===== config.mk =====
export PLATFORM = asap7
export DESIGN_NAME = bram_copy_ctrl
export DESIGN_NICKNAME = d
export VERILOG_FILES = /design/src/rtl/bram_copy_pkg.sv /design/src/rtl/bram_copy_vpipe.sv /design/src/rtl/bram_copy_ctrl.sv
export SDC_FILE = /design/constraint.sdc
export NUM_CORES = 1
export LEC_CHECK = 0
export BUFFER_PORTS_ARGS = -buffer_cell BUFx2_ASAP7_75t_R
export CORE_MARGIN = 1
export CORE_UTILIZATION = 35
export CORNER = BC
export DETAILED_ROUTE_END_ITERATION = 8
export PLACE_DENSITY = 0.61
export SYNTH_ARGS = -nofsm -noshare
export SYNTH_HDL_FRONTEND = slang
export SYNTH_SLANG_ARGS = --single-unit
export TNS_END_PERCENT = 50

===== constraint.sdc =====
# times in ps, capacitances in fF
create_clock -name BRAM_CLK -period 490 [get_ports BRAM_CLK]
set_clock_uncertainty 10 [all_clocks]
set_input_delay 24.5 -clock BRAM_CLK [delete_from_list [all_inputs] [get_ports BRAM_CLK]]
set_output_delay 24.5 -clock BRAM_CLK [all_outputs]
set_load 3 [all_outputs]

===== src/rtl/bram_copy_pkg.sv =====
// Shared types and constants for the BRAM block-copy sequencer.
//   state_t    : sequencer states
//   WORD_BYTES : byte stride between consecutive 32-bit words
//   WE_FULL    : full-word byte write enable
//   DATA_WIDTH : BRAM data width
package bram_copy_pkg;

  localparam int unsigned WORD_BYTES = 4;
  localparam int unsigned DATA_WIDTH = 32;
  localparam logic [3:0]  WE_FULL    = 4'b1111;

  typedef enum logic [1:0] {
    IDLE,
    READ,
    DRAIN,
    FLUSH
  } state_t;

endpackage


===== src/rtl/bram_copy_vpipe.sv =====
// Valid/address delay line that follows each source read until its data
// returns, so the matching destination write can be issued.
//   clk, rst_n : clock, async active-low reset (clears all valid bits)
//   in_valid   : a read is being issued to the source this cycle
//   in_addr    : destination byte address belonging to that read
//   out_valid  : last stage valid (source data is on SRC_RDDATA now)
//   out_addr   : destination address of the last stage
//   any_valid  : OR of all stage valid bits
module bram_copy_vpipe #(
  parameter int unsigned DEPTH = 3,
  parameter int unsigned AW    = 15
) (
  input  logic          clk,
  input  logic          rst_n,
  input  logic          in_valid,
  input  logic [AW-1:0] in_addr,
  output logic          out_valid,
  output logic [AW-1:0] out_addr,
  output logic          any_valid
);

  logic [DEPTH-1:0] vld;
  logic [AW-1:0]    addr_q [DEPTH];

  // Shift register: stage 0 lines up with SRC_EN, last stage with read data
  always_ff @(posedge clk or negedge rst_n) begin
    if (!rst_n) begin
      vld <= '0;
      for (int i = 0; i < int'(DEPTH); i++) addr_q[i] <= '0;
    end else begin
      vld[0]    <= in_valid;
      addr_q[0] <= in_addr;
      for (int i = 1; i < int'(DEPTH); i++) begin
        vld[i]    <= vld[i-1];
        addr_q[i] <= addr_q[i-1];
      end
    end
  end

  assign out_valid = vld[DEPTH-1];
  assign out_addr  = addr_q[DEPTH-1];
  assign any_valid = |vld;

endmodule


===== src/rtl/bram_copy_ctrl.sv =====
// Block-copy sequencer: reads len words from a source BRAM port (fixed read
// latency RD_LATENCY, legal 1..4) and writes them to a destination BRAM port,
// one word per cycle, ascending addresses, modulo 2^BRAM_ADDR_WIDTH.
// Optional running checksum enabled with macro BRAM_COPY_CSUM_EN.
//   BRAM_CLK, BRAM_RSTN          : clock, async active-low reset
//   start, src_base, dst_base, len : copy request (sampled in IDLE only)
//   busy, done                   : status / 1-cycle completion pulse
//   SRC_ADDR, SRC_EN, SRC_RDDATA : source read port
//   DST_ADDR, DST_EN, DST_WE, DST_WRDATA : destination write port
//   csum                         : sum of written words (BRAM_COPY_CSUM_EN)
module bram_copy_ctrl
  import bram_copy_pkg::*;
#(
  parameter int unsigned BRAM_ADDR_WIDTH = 15,
  parameter int unsigned LEN_WIDTH       = 14,
  parameter int unsigned RD_LATENCY      = 2
) (
  input  logic                       BRAM_CLK,
  input  logic                       BRAM_RSTN,
  input  logic                       start,
  input  logic [BRAM_ADDR_WIDTH-1:0] src_base,
  input  logic [BRAM_ADDR_WIDTH-1:0] dst_base,
  input  logic [LEN_WIDTH-1:0]       len,
  output logic                       busy,
  output logic                       done,
`ifdef BRAM_COPY_CSUM_EN
  output logic [DATA_WIDTH-1:0]      csum,
`endif
  output logic [BRAM_ADDR_WIDTH-1:0] SRC_ADDR,
  output logic                       SRC_EN,
  input  logic [DATA_WIDTH-1:0]      SRC_RDDATA,
  output logic [BRAM_ADDR_WIDTH-1:0] DST_ADDR,
  output logic                       DST_EN,
  output logic [3:0]                 DST_WE,
  output logic [DATA_WIDTH-1:0]      DST_WRDATA
);

  localparam int unsigned AW = BRAM_ADDR_WIDTH;
  localparam logic [AW-1:0] ALIGN_MASK = ~AW'(WORD_BYTES - 1);
  localparam logic [AW-1:0] STRIDE     = AW'(WORD_BYTES);

  state_t                 state, state_d;
  logic [LEN_WIDTH-1:0]   rd_left, rd_left_d;
  logic [AW-1:0]          dst_ptr, dst_ptr_d;
  logic [AW-1:0]          src_addr_d, dst_addr_d, pipe_in_addr, pipe_out_addr;
  logic                   src_en_d, busy_d, done_d, dst_en_d;
  logic [3:0]             dst_we_d;
  logic [DATA_WIDTH-1:0]  dst_wrdata_d;
  logic                   pipe_out_valid, pipe_any;

  // Pipe is fed the next-cycle SRC_EN so its stage 0 coincides with the read
  bram_copy_vpipe #(
    .DEPTH (RD_LATENCY + 1),
    .AW    (AW)
  ) u_vpipe (
    .clk       (BRAM_CLK),
    .rst_n     (BRAM_RSTN),
    .in_valid  (src_en_d),
    .in_addr   (pipe_in_addr),
    .out_valid (pipe_out_valid),
    .out_addr  (pipe_out_addr),
    .any_valid (pipe_any)
  );

  // Next-state and next-output logic
  always_comb begin
    state_d      = state;
    rd_left_d    = rd_left;
    dst_ptr_d    = dst_ptr;
    src_en_d     = 1'b0;
    src_addr_d   = SRC_ADDR;
    pipe_in_addr = dst_ptr;
    done_d       = 1'b0;
    dst_en_d     = pipe_out_valid;
    dst_we_d     = pipe_out_valid ? WE_FULL : 4'b0000;
    dst_addr_d   = pipe_out_valid ? pipe_out_addr : DST_ADDR;
    dst_wrdata_d = pipe_out_valid ? SRC_RDDATA : DST_WRDATA;

    unique case (state)
      IDLE: begin
        if (start) begin
          if (len != '0) begin
            state_d      = READ;
            src_en_d     = 1'b1;
            src_addr_d   = src_base & ALIGN_MASK;
            rd_left_d    = len - LEN_WIDTH'(1);
            pipe_in_addr = dst_base & ALIGN_MASK;
            dst_ptr_d    = (dst_base & ALIGN_MASK) + STRIDE;
          end else begin
            state_d = FLUSH;
            done_d  = 1'b1;
          end
        end
      end
      READ: begin
        if (rd_left != '0) begin
          src_en_d   = 1'b1;
          src_addr_d = SRC_ADDR + STRIDE;
          rd_left_d  = rd_left - LEN_WIDTH'(1);
          dst_ptr_d  = dst_ptr + STRIDE;
        end else begin
          state_d = DRAIN;
        end
      end
      DRAIN: begin
        if (!pipe_any) begin
          state_d = FLUSH;
          done_d  = 1'b1;
        end
      end
      FLUSH: state_d = IDLE;
      default: state_d = IDLE;
    endcase

    busy_d = (state_d == READ) || (state_d == DRAIN);
  end

  // State and registered outputs
  always_ff @(posedge BRAM_CLK or negedge BRAM_RSTN) begin
    if (!BRAM_RSTN) begin
      state      <= IDLE;
      rd_left    <= '0;
      dst_ptr    <= '0;
      busy       <= 1'b0;
      done       <= 1'b0;
      SRC_EN     <= 1'b0;
      SRC_ADDR   <= '0;
      DST_EN     <= 1'b0;
      DST_WE     <= 4'b0000;
      DST_ADDR   <= '0;
      DST_WRDATA <= '0;
    end else begin
      state      <= state_d;
      rd_left    <= rd_left_d;
      dst_ptr    <= dst_ptr_d;
      busy       <= busy_d;
      done       <= done_d;
      SRC_EN     <= src_en_d;
      SRC_ADDR   <= src_addr_d;
      DST_EN     <= dst_en_d;
      DST_WE     <= dst_we_d;
      DST_ADDR   <= dst_addr_d;
      DST_WRDATA <= dst_wrdata_d;
    end
  end

`ifdef BRAM_COPY_CSUM_EN
  // Running sum of written words; cleared on accepted start, final at done
  always_ff @(posedge BRAM_CLK or negedge BRAM_RSTN) begin
    if (!BRAM_RSTN) begin
      csum <= '0;
    end else if (state == IDLE && start) begin
      csum <= '0;
    end else if (DST_EN) begin
      csum <= csum + DST_WRDATA;
    end
  end
`endif

endmodule

; Yosys cells after proc, flatten, opt, wreduce, memory -nomap -nowiden
; Index checks and enable logic that the tools add are counted.
[word_totals]
mem_count = 0
regBits = 149
rom_bits = 0
out_inout_bits = 70
ramBits = 0
latchBits = 0
elab_cells = 64
[classes]
magnitude_cmp = 0
div = 0
reduce_logical = 7
n_shift = 0
bitwise = 0
eq_ne = 8
n_mux = 29
multipliers = 0
add_sub_neg = 5
[op_table]
columns = operator, n
row1 = $mux 15, 9
row2 = $pmux 15 s2, 2
row3 = $add 15x3->15 const B, 3
row4 = $mux 14, 3
row5 = $pmux 14 s2, 1
row6 = $reduce_bool 14->1, 2
row7 = $sub 14x1->14 const B, 2
row8 = $mux 2, 4
row9 = $pmux 2 s4, 1
row10 = $eq 2x2->1 const B, 3
row11 = $mux 1, 6
row12 = $ne 2x2->1 const B, 3
row13 = $eq 2x1->1 const B, 2
row14 = $mux 4, 1
row15 = $pmux 1 s2, 2
row16 = $reduce_and 4->1, 1
row17 = $reduce_or 3->1, 1
row18 = $logic_not 2->1, 1
row19 = $reduce_bool 2->1, 1
row20 = $logic_or 1x1->1, 1

; Longest topological paths before layout
; Gate-level depths: netlist (run 1).
[logic_depth]
word_depth = 6
depth_mapped = 10
ltp_nobuf = 8

; Modules after synthesis
; From an unflattened synthesis (run 1), not the netlist that was laid out.
[hier_totals]
hier_cells = 742
area_unflattened_um2 = 104.145
[modules_own_cells]
columns = mod, area_each_um2, seq_area_each_um2, instances, cells_per_inst
row1 = bram_copy_ctrl, 82.421, 35.254, 1, 629
row2 = bram_copy_vpipe, 21.724, 18.196, 1, 113

; Least setup slack after synthesis (run 1)
; No wires, ideal clock.
[synth_path]
path_type = reg2reg
from = reg state[1]
to = reg dst_ptr[14]
stages_incl_launch_ff = 10
period_less_slack_ps = 263.5
n_path_buf = 2
arrival_time_ps = 247.6
setup_slack_ps = 226.5
path_cell_list = DFFASRHQNx1 > INVx2 > BUFx6f > OR4x1 > AO22x2 > OR5x1 > BUFx6f > OR4x1 > OA211x2 > OA211x2
[synth_via]
elab_chain_cells = 3
[synth_rtl]
columns = element, line_no
row1 = from (decl), bram_copy_ctrl.sv:42  ; state_t state, state_d;
row2 = from (signal assigned), bram_copy_ctrl.sv:133  ; state <= state_d;
row3 = $eq 2x1->1 / $logic_not 2->1 (equally long branches), bram_copy_ctrl.sv:79  ; unique case (state)
row4 = $ne 2x2->1 (no source line) / $reduce_bool 2->1 (equally long branches), n/a
row5 = $reduce_and 4->1 (no source line), n/a
row6 = to (signal assigned), bram_copy_ctrl.sv:135  ; dst_ptr <= dst_ptr_d;
row7 = to (decl), bram_copy_ctrl.sv:44  ; logic [AW-1:0] dst_ptr, dst_ptr_d;
; Parallel ways exist; a longest one is shown, timed or not.
; A chain may end at the register's enable or synchronous reset.

; Worst setup path after layout (run 1)
[layout_path]
from = reg state[1]
to = reg rd_left[11]
[layout_via]
elab_chain_cells = 3
[layout_rtl]
columns = element, line_no
row1 = $eq 2x1->1 / $logic_not 2->1 (equally long branches), bram_copy_ctrl.sv:79
row2 = $ne 2x2->1 (no source line) / $reduce_bool 2->1 (equally long branches), n/a
row3 = $reduce_and 4->1 (no source line), n/a
row4 = to (signal assigned), bram_copy_ctrl.sv:134  ; rd_left <= rd_left_d;
row5 = to (decl), bram_copy_ctrl.sv:43  ; logic [LEN_WIDTH-1:0] rd_left, rd_left_d;
; Parallel ways exist; a longest one is shown, timed or not.

==> results of run 1 <==
## cell families after synthesis
kind of cell	count (synthesis)	synth area share
buf+inv	158	0.08687
flops	132	0.5087
compound gates	182	0.1983
simple gates	205	0.1905
xor+xnor	9	0.01468
other cells	2	0.0008894
## registers in the layout (all words and copies together), names as in the netlist, 3 cells and up
signal and cells:
u_vpipe.addr_q 26, DST_ADDR 13, rd_left 14, u_vpipe.out_addr 13, DST_WRDATA 32, dst_ptr 13, u_vpipe.vld 3, SRC_ADDR 13
## how the worst max path moves through the flow
stage          startpoint     endpoint  depth (start not counted)  slack (ps)
6_report         state[1]  rd_left[11]                          9         114
5_1_grt          state[1]  rd_left[11]                          9         105
4_1_cts          state[1]  rd_left[11]                          9         118
3_5_place_dp     state[1]  rd_left[11]                          9         120
3_3_place_gp     state[1]  rd_left[11]                          9         125
2_1_floorplan    state[1]  dst_ptr[14]                          9         226
## report_power, final
group	total, W	leakage (nW)	switching (W)	internal, W
logic	0.00132	46.2	0.000661	0.000661
clock network	0.000436	4.70	0.000214	0.000221
registers	0.000860	15.7	0.000137	0.000723
total	0.00262	66.6	0.00101	0.00161
## layer usage
metal / vias to the layer above / GRT usage
M1: 3075 / -
M2: 4349 / 0.1756
M3: 400 / 0.1501
M4: 74 / 0.02542
M5: 0 / 0.01802
M6: 0 / 0
M7: - / 0
## tightest hold or removal path: stages
cell and delay [ps]:
BUFx2 10, BUFx2 12, BUFx3 47
## final cells by class
type,count,area [µm²]
timing repair buffer,372,27.29
tie,136,5.949
clock buffer,17,3.368
inverter,112,4.943
clock inverter,15,3.762
multi-input combinational,396,39.69
tap,122,3.558
sequential,132,50.04
fill,1426,136.2
## stage by stage
step	std cells	hold WS, ps	setup slack (ps)	area [µm²]
finish	1302	1.015	113.6	138.6
CTS	1293	-1.552	117.8	137.9
detailed placement	1045	21.05	120.4	115.1
global placement	1045	20.96	124.6	115.1
global route	1302	0.04207	104.8	138.6
floorplan	822	-2.404	226.5	104.2
## synthesized netlist by cell type
master | n | area share
AND2x2 | 50 | 0.044
AND3x1 | 19 | 0.017
AND4x1 | 11 | 0.011
AND5x1 | 2 | 0.0024
AO21x1 | 67 | 0.060
AO221x1 | 4 | 0.0059
AO22x1 | 4 | 0.0053
AO22x2 | 1 | 0.0015
AO32x1 | 1 | 0.0012
AOI211x1 | 4 | 0.0071
AOI21x1 | 8 | 0.0095
AOI221x1 | 1 | 0.0021
AOI22x1 | 6 | 0.0089
BUFx2 | 39 | 0.029
BUFx3 | 4 | 0.0036
BUFx4f | 1 | 0.0012
BUFx6f | 2 | 0.0030
DFFASRHQNx1 | 132 | 0.51
INVx1 | 109 | 0.048
INVx2 | 3 | 0.0018
NAND2x1 | 57 | 0.051
NAND3x1 | 2 | 0.0033
NOR2x1 | 12 | 0.011
NOR3x1 | 2 | 0.0033
OA211x2 | 9 | 0.011
OA21x2 | 51 | 0.053
OA22x2 | 2 | 0.0030
OA31x2 | 1 | 0.0022
OA33x2 | 1 | 0.0015
OAI21x1 | 19 | 0.023
OAI22x1 | 3 | 0.0044
OR2x2 | 10 | 0.0089
OR3x1 | 24 | 0.021
OR4x1 | 12 | 0.012
OR5x1 | 4 | 0.0047
TIEHIx1 | 1 | 0.00044
TIELOx1 | 1 | 0.00044
XNOR2x2 | 9 | 0.015
## layout by cell type, fill, tap and decap left out, types with 3 or more instances in the layout
cell type and n:
BUFx2 364, DFFASRHQNx1 132, TIEHIx1 132, INVx1 109, AO21x1 67, NAND2x1 57, OA21x2 51, AND2x2 50
OR3x1 24, AND3x1 19, OAI21x1 19, BUFx10 16, OR4x1 12, NOR2x1 12, AND4x1 11, OR2x2 10
OA211x2 9, XNOR2x2 9, AOI21x1 8, BUFx3 7, AOI22x1 6, OR5x1 4, AO22x1 4, AOI211x1 4
AO221x1 4, TIELOx1 4, CKINVDCx5p33 4, INVx2 3, OAI22x1 3, INVx4 3, CKINVDCx6p67 3, CKINVDCx8 3
## repair_timing
action | CTS | global route
hold buffers | 216 | 9
hold endpoints to repair | 132 | 9
setup buffers | 0 | 0
==> qor.csv, run 1 <==
metric;value;unit
outcome;completed;
Netlist Area Pre-Place;98.36;µm²
GP Congestion;0.5345;
Total Power;0.002617;W
routed vias;7898;
Pleak;66.61;nW
syn avg cell area;0.1430;µm²
Worst Max-Slew Pin Slew;221.6;ps
minimum clock period;376.4;ps
clock sink count;132;
vias in the first global route;7415;
DR WL M4;190;µm
most used cell, CP;BUFx3;
Die Span X;18.76;µm
CP Buf/Inv Count;3;
ANT nets after route;0;
Synth cell types;38;
DR pass1 iterations;3;
maximum vdd ir drop;8004;µV
clock latency on the worst-skew pair;64;ps
max incr delay on CP;74;ps
hpwl dp;1.341;mm
Wirelength per Cell;1.647;µm
post-route setup TNS;0;ps
Worst path top cell family by delay;buffers and inverters;
crit path max fanout;43;
Slew headroom;0.3074;
wl on M2;855;µm
worst reg2reg setup slack;114;ps
final setup vio count;0;
cell count of the worst reg-to-reg path;9;
vias per inst;6.066;
total track usage;0.07518;
R2R Path End;rd_left[11];
first-pass GRT wire length;3.488;mm
die area;352.1;µm²
Critical Path AT;415;ps
top sig layer;M5;
TritonCTS clock tree;done;
Num CTS Buffers;17;
Root Buffer;BUFx4;
Nets;1246;
Longest Clk Path Bufs;2;
share of layout cells above drive strength 1;0.4585;
sequential share of the synthesized area;0.5087;
critical path's slowest cell;DFFASRHQNx1;
Synth Register Bits;132;
I/O Buffers;140;
Critical Path Source Type;flop;
Final Core Density;0.5043;
H-tree Lvls;4;
top achievable clock speed;2657;MHz
core area;274.8;µm²
Starting Density;0.3579;
Area Growth Syn to Fin;40.91;%
floorplan row count;61;
CP Capture Type;flop;
unrepaired setup endpoints after global routing;no;
max_cap viols;0;
Post-CTS Resized;0;
worst path required time;528;ps
final cycle utilization of the critical path;0.7681;
final hold vios;0;
largest net degree at the start of global routing;80;
PD cells;18880;nW/µm²
Initial DRC Count;147;
Ant. Diodes;0;
critical-path cell list;BUFx3 -> AND3x1 -> OAI21x1 -> BUFx3 -> AND2x2 -> INVx2 -> AND5x1 -> AO221x1 -> OR3x1;
Worst Path Class, Setup;reg2reg;
total global routing overflow;0;
M3 Wirelength;1.034;mm
yosys warns;1;
Die Y-Extent;18.76;µm
RR Startpoint;state[1];
clk slew on worst S/H paths;13;ps
DR DRC count;0;
Hold Path Class;in2async;
Mapped Cells;688;
Final Max Slew Viols;0;
WL final;2.145;mm
io pins;149;
Power figures use the tool's default switching activity.
==> run 2: changes to the inputs <==
PLACE_DENSITY = 0.63   (was 0.61)
clock period = 340 ps   (was 490 ps; I/O delays follow)
==> qor.csv, run 2 (synthesis gave the netlist of run 1 again) <==
metric;value;unit;change
TritonCTS clock tree;done;;
total global routing overflow;0;;unchanged
max incr delay on CP;55;ps;-20 ps
Hold Path Cell Cnt;6;;
GP Congestion;0.5219;;-2.4%
WL final;2.195;mm;+2.3%
Hold Path Class;in2reg;;
Worst Path Class, Setup;reg2reg;;
share of layout cells above drive strength 1;0.4745;;+0.01603
max_cap viols;0;;unchanged
Nets;1282;;+2.9%
Post-CTS Setup Bufs;0;;unchanged
post-route setup TNS;0;ps;unchanged
RR Startpoint;state[0];;
hpwl dp;1.397;mm;+4.2%
Pleak;68.70;nW;+3.1%
unrepaired setup endpoints after global routing;no;;
maximum vdd ir drop;11910;µV;+49%
worst path required time;386;ps;-142 ps
Reg with most FFs;DST_WRDATA;;
Wirelength per Cell;1.641;µm;-0.42%
Final Core Density;0.5139;;+0.009602
final hold slack;1.755;ps;+0.7401 ps
hold wc startpoint;len[9];;
vias in the first global route;7437;;+0.30%
Num CTS Buffers;17;;unchanged
R2R Path End;dst_ptr[14];;
critical path's slowest cell;OR5x1;;
ANT nets after route;0;;unchanged
Worst Max-Slew Pin Slew;175.2;ps;-46.40 ps
total track usage;0.07481;;-0.0003763
DR pass1 iterations;4;;+1
Longest Clk Path Bufs;2;;unchanged
final setup vio count;0;;unchanged
Die Y-Extent;18.76;µm;unchanged
clock sink count;132;;unchanged
Critical Path Source Type;flop;;
Post-CTS Hold Buffers;218;;+0.93%
Slew headroom;0.4524;;+0.1450
Final Max Slew Viols;0;;unchanged
clock latency on the worst-skew pair;62;ps;-2 ps
H-tree Lvls;4;;unchanged
PD cells;27150;nW/µm²;+44%
first-pass GRT wire length;3.449;mm;-1.1%
core area;274.8;µm²;unchanged
critical-path cell list;BUFx3 -> OR4x1 -> AO22x2 -> OR5x1 -> OR4x1 -> OA211x2 -> OA211x2;;
crit path max fanout;10;;-77%
leading cell type in the layout, fill and taps excluded;BUFx2;;
Die Span X;18.76;µm;unchanged
minimum clock period;291.3;ps;-85.02 ps
Critical Path AT;338;ps;-77 ps
Post-CTS Resized;0;;unchanged
CP Capture Type;flop;;
biggest regs;DST_WRDATA: 32 flops, u_vpipe.addr_q: 26 flops, rd_left: 14 flops;;
number of flip-flops under the largest register name;32;;unchanged
Starting Density;0.3579;;unchanged
die area;352.1;µm²;unchanged
I/O Buffers;140;;unchanged
io pins;149;;unchanged
cell count of the worst reg-to-reg path;7;;-2
outcome;completed;;
routed vias;8051;;+1.9%
Initial DRC Count;181;;+23%
final hold vios;0;;unchanged
largest net degree at the start of global routing;49;;-39%
DR DRC count;0;;unchanged
worst reg2reg setup slack;49;ps;-65 ps
Fillers;1443;;+1.2%
WHS Endpoint;rd_left[9];;
clk slew on worst S/H paths;13;ps;about the same
top achievable clock speed;3432;MHz;+29%
Area Growth Syn to Fin;43.60;%;
vias per inst;6.017;;-0.81%
floorplan row count;61;;unchanged
Ant. Diodes;0;;unchanged
most frequent cells in the layout;BUFx2 (391), DFFASRHQNx1 (132), TIEHIx1 (132), INVx1 (109), AO21x1 (67);;
Root Buffer;BUFx4;;
final cycle utilization of the critical path;0.8569;;+0.08881
-- run 2: cell types whose count changed in the layout (fill, tap and decap cells not counted), sizes merged --
cell / previous run / this run
CKINVDC: 10 / 8
BUF: 389 / 427
-- run 2: metal layers --
| metal | routed length, µm | track usage | vias to the layer above |
|---|---|---|---|
| M4 | 199 | 0.02463 | 73 |
| M5 | 62 | 0.01778 | 0 |
| M3 | 1090 | 0.1543 | 423 |
| M1 | - | - | 3147 |
| M7 | 0 | 0 | - |
| M2 | 842 | 0.1695 | 4408 |
| M6 | 0 | 0 | 0 |
-- run 2: worst max path at each step --
stage / from / endpoint / slack, ps / depth (start not counted)
global placement: state[0] / dst_ptr[14] / 54 / 7
floorplan: state[1] / dst_ptr[14] / 76 / 9
global route: state[0] / dst_ptr[14] / 43 / 7
detailed placement: state[0] / dst_ptr[14] / 53 / 7
CTS: state[0] / dst_ptr[14] / 48 / 7
finish: state[0] / dst_ptr[14] / 49 / 7
-- run 2: critical path: cells and delay by family, from the launching register on --
kind / cells / cell delay [ps]
AO/OA/AOI/OAI: 3 / 75
flip-flops: 1 / 49
AND/OR/NAND/NOR: 3 / 124
buffers and inverters: 1 / 25
-- run 2: layout make-up --
cell class / count / area (µm²) / area share
inverters: 112 / 4.943 / 0.03500
clock inverters: 13 / 3.178 / 0.02250
repair buffers: 408 / 30.05 / 0.2128
clock buffers: 19 / 3.835 / 0.02715
tie cells: 136 / 5.949 / 0.04212
well taps: 122 / 3.558 / 0.02519
multi-input cells: 396 / 39.69 / 0.2810
flip-flops and latches: 132 / 50.04 / 0.3543
-- run 2: metrics by stage --
stage	total power, W	setup WS, ps	std cells	area [µm²]
finish	0.003835	48.66	1338	141.2
global route	0.003975	42.82	1338	141.2
CTS	0.003827	48.36	1304	138.8
detailed placement	0.002981	52.52	1054	115.9
global placement	0.002966	54.43	1054	115.9
floorplan	0.002679	76.45	822	104.2
-- run 2: report_power, final --
group | internal (W) | total (W) | switching (W)
clock network | 0.000353 | 0.000649 | 0.000296
logic | 0.000976 | 0.00198 | 0.00100
registers | 0.00104 | 0.00121 | 0.000170
total | 0.00237 | 0.00383 | 0.00147
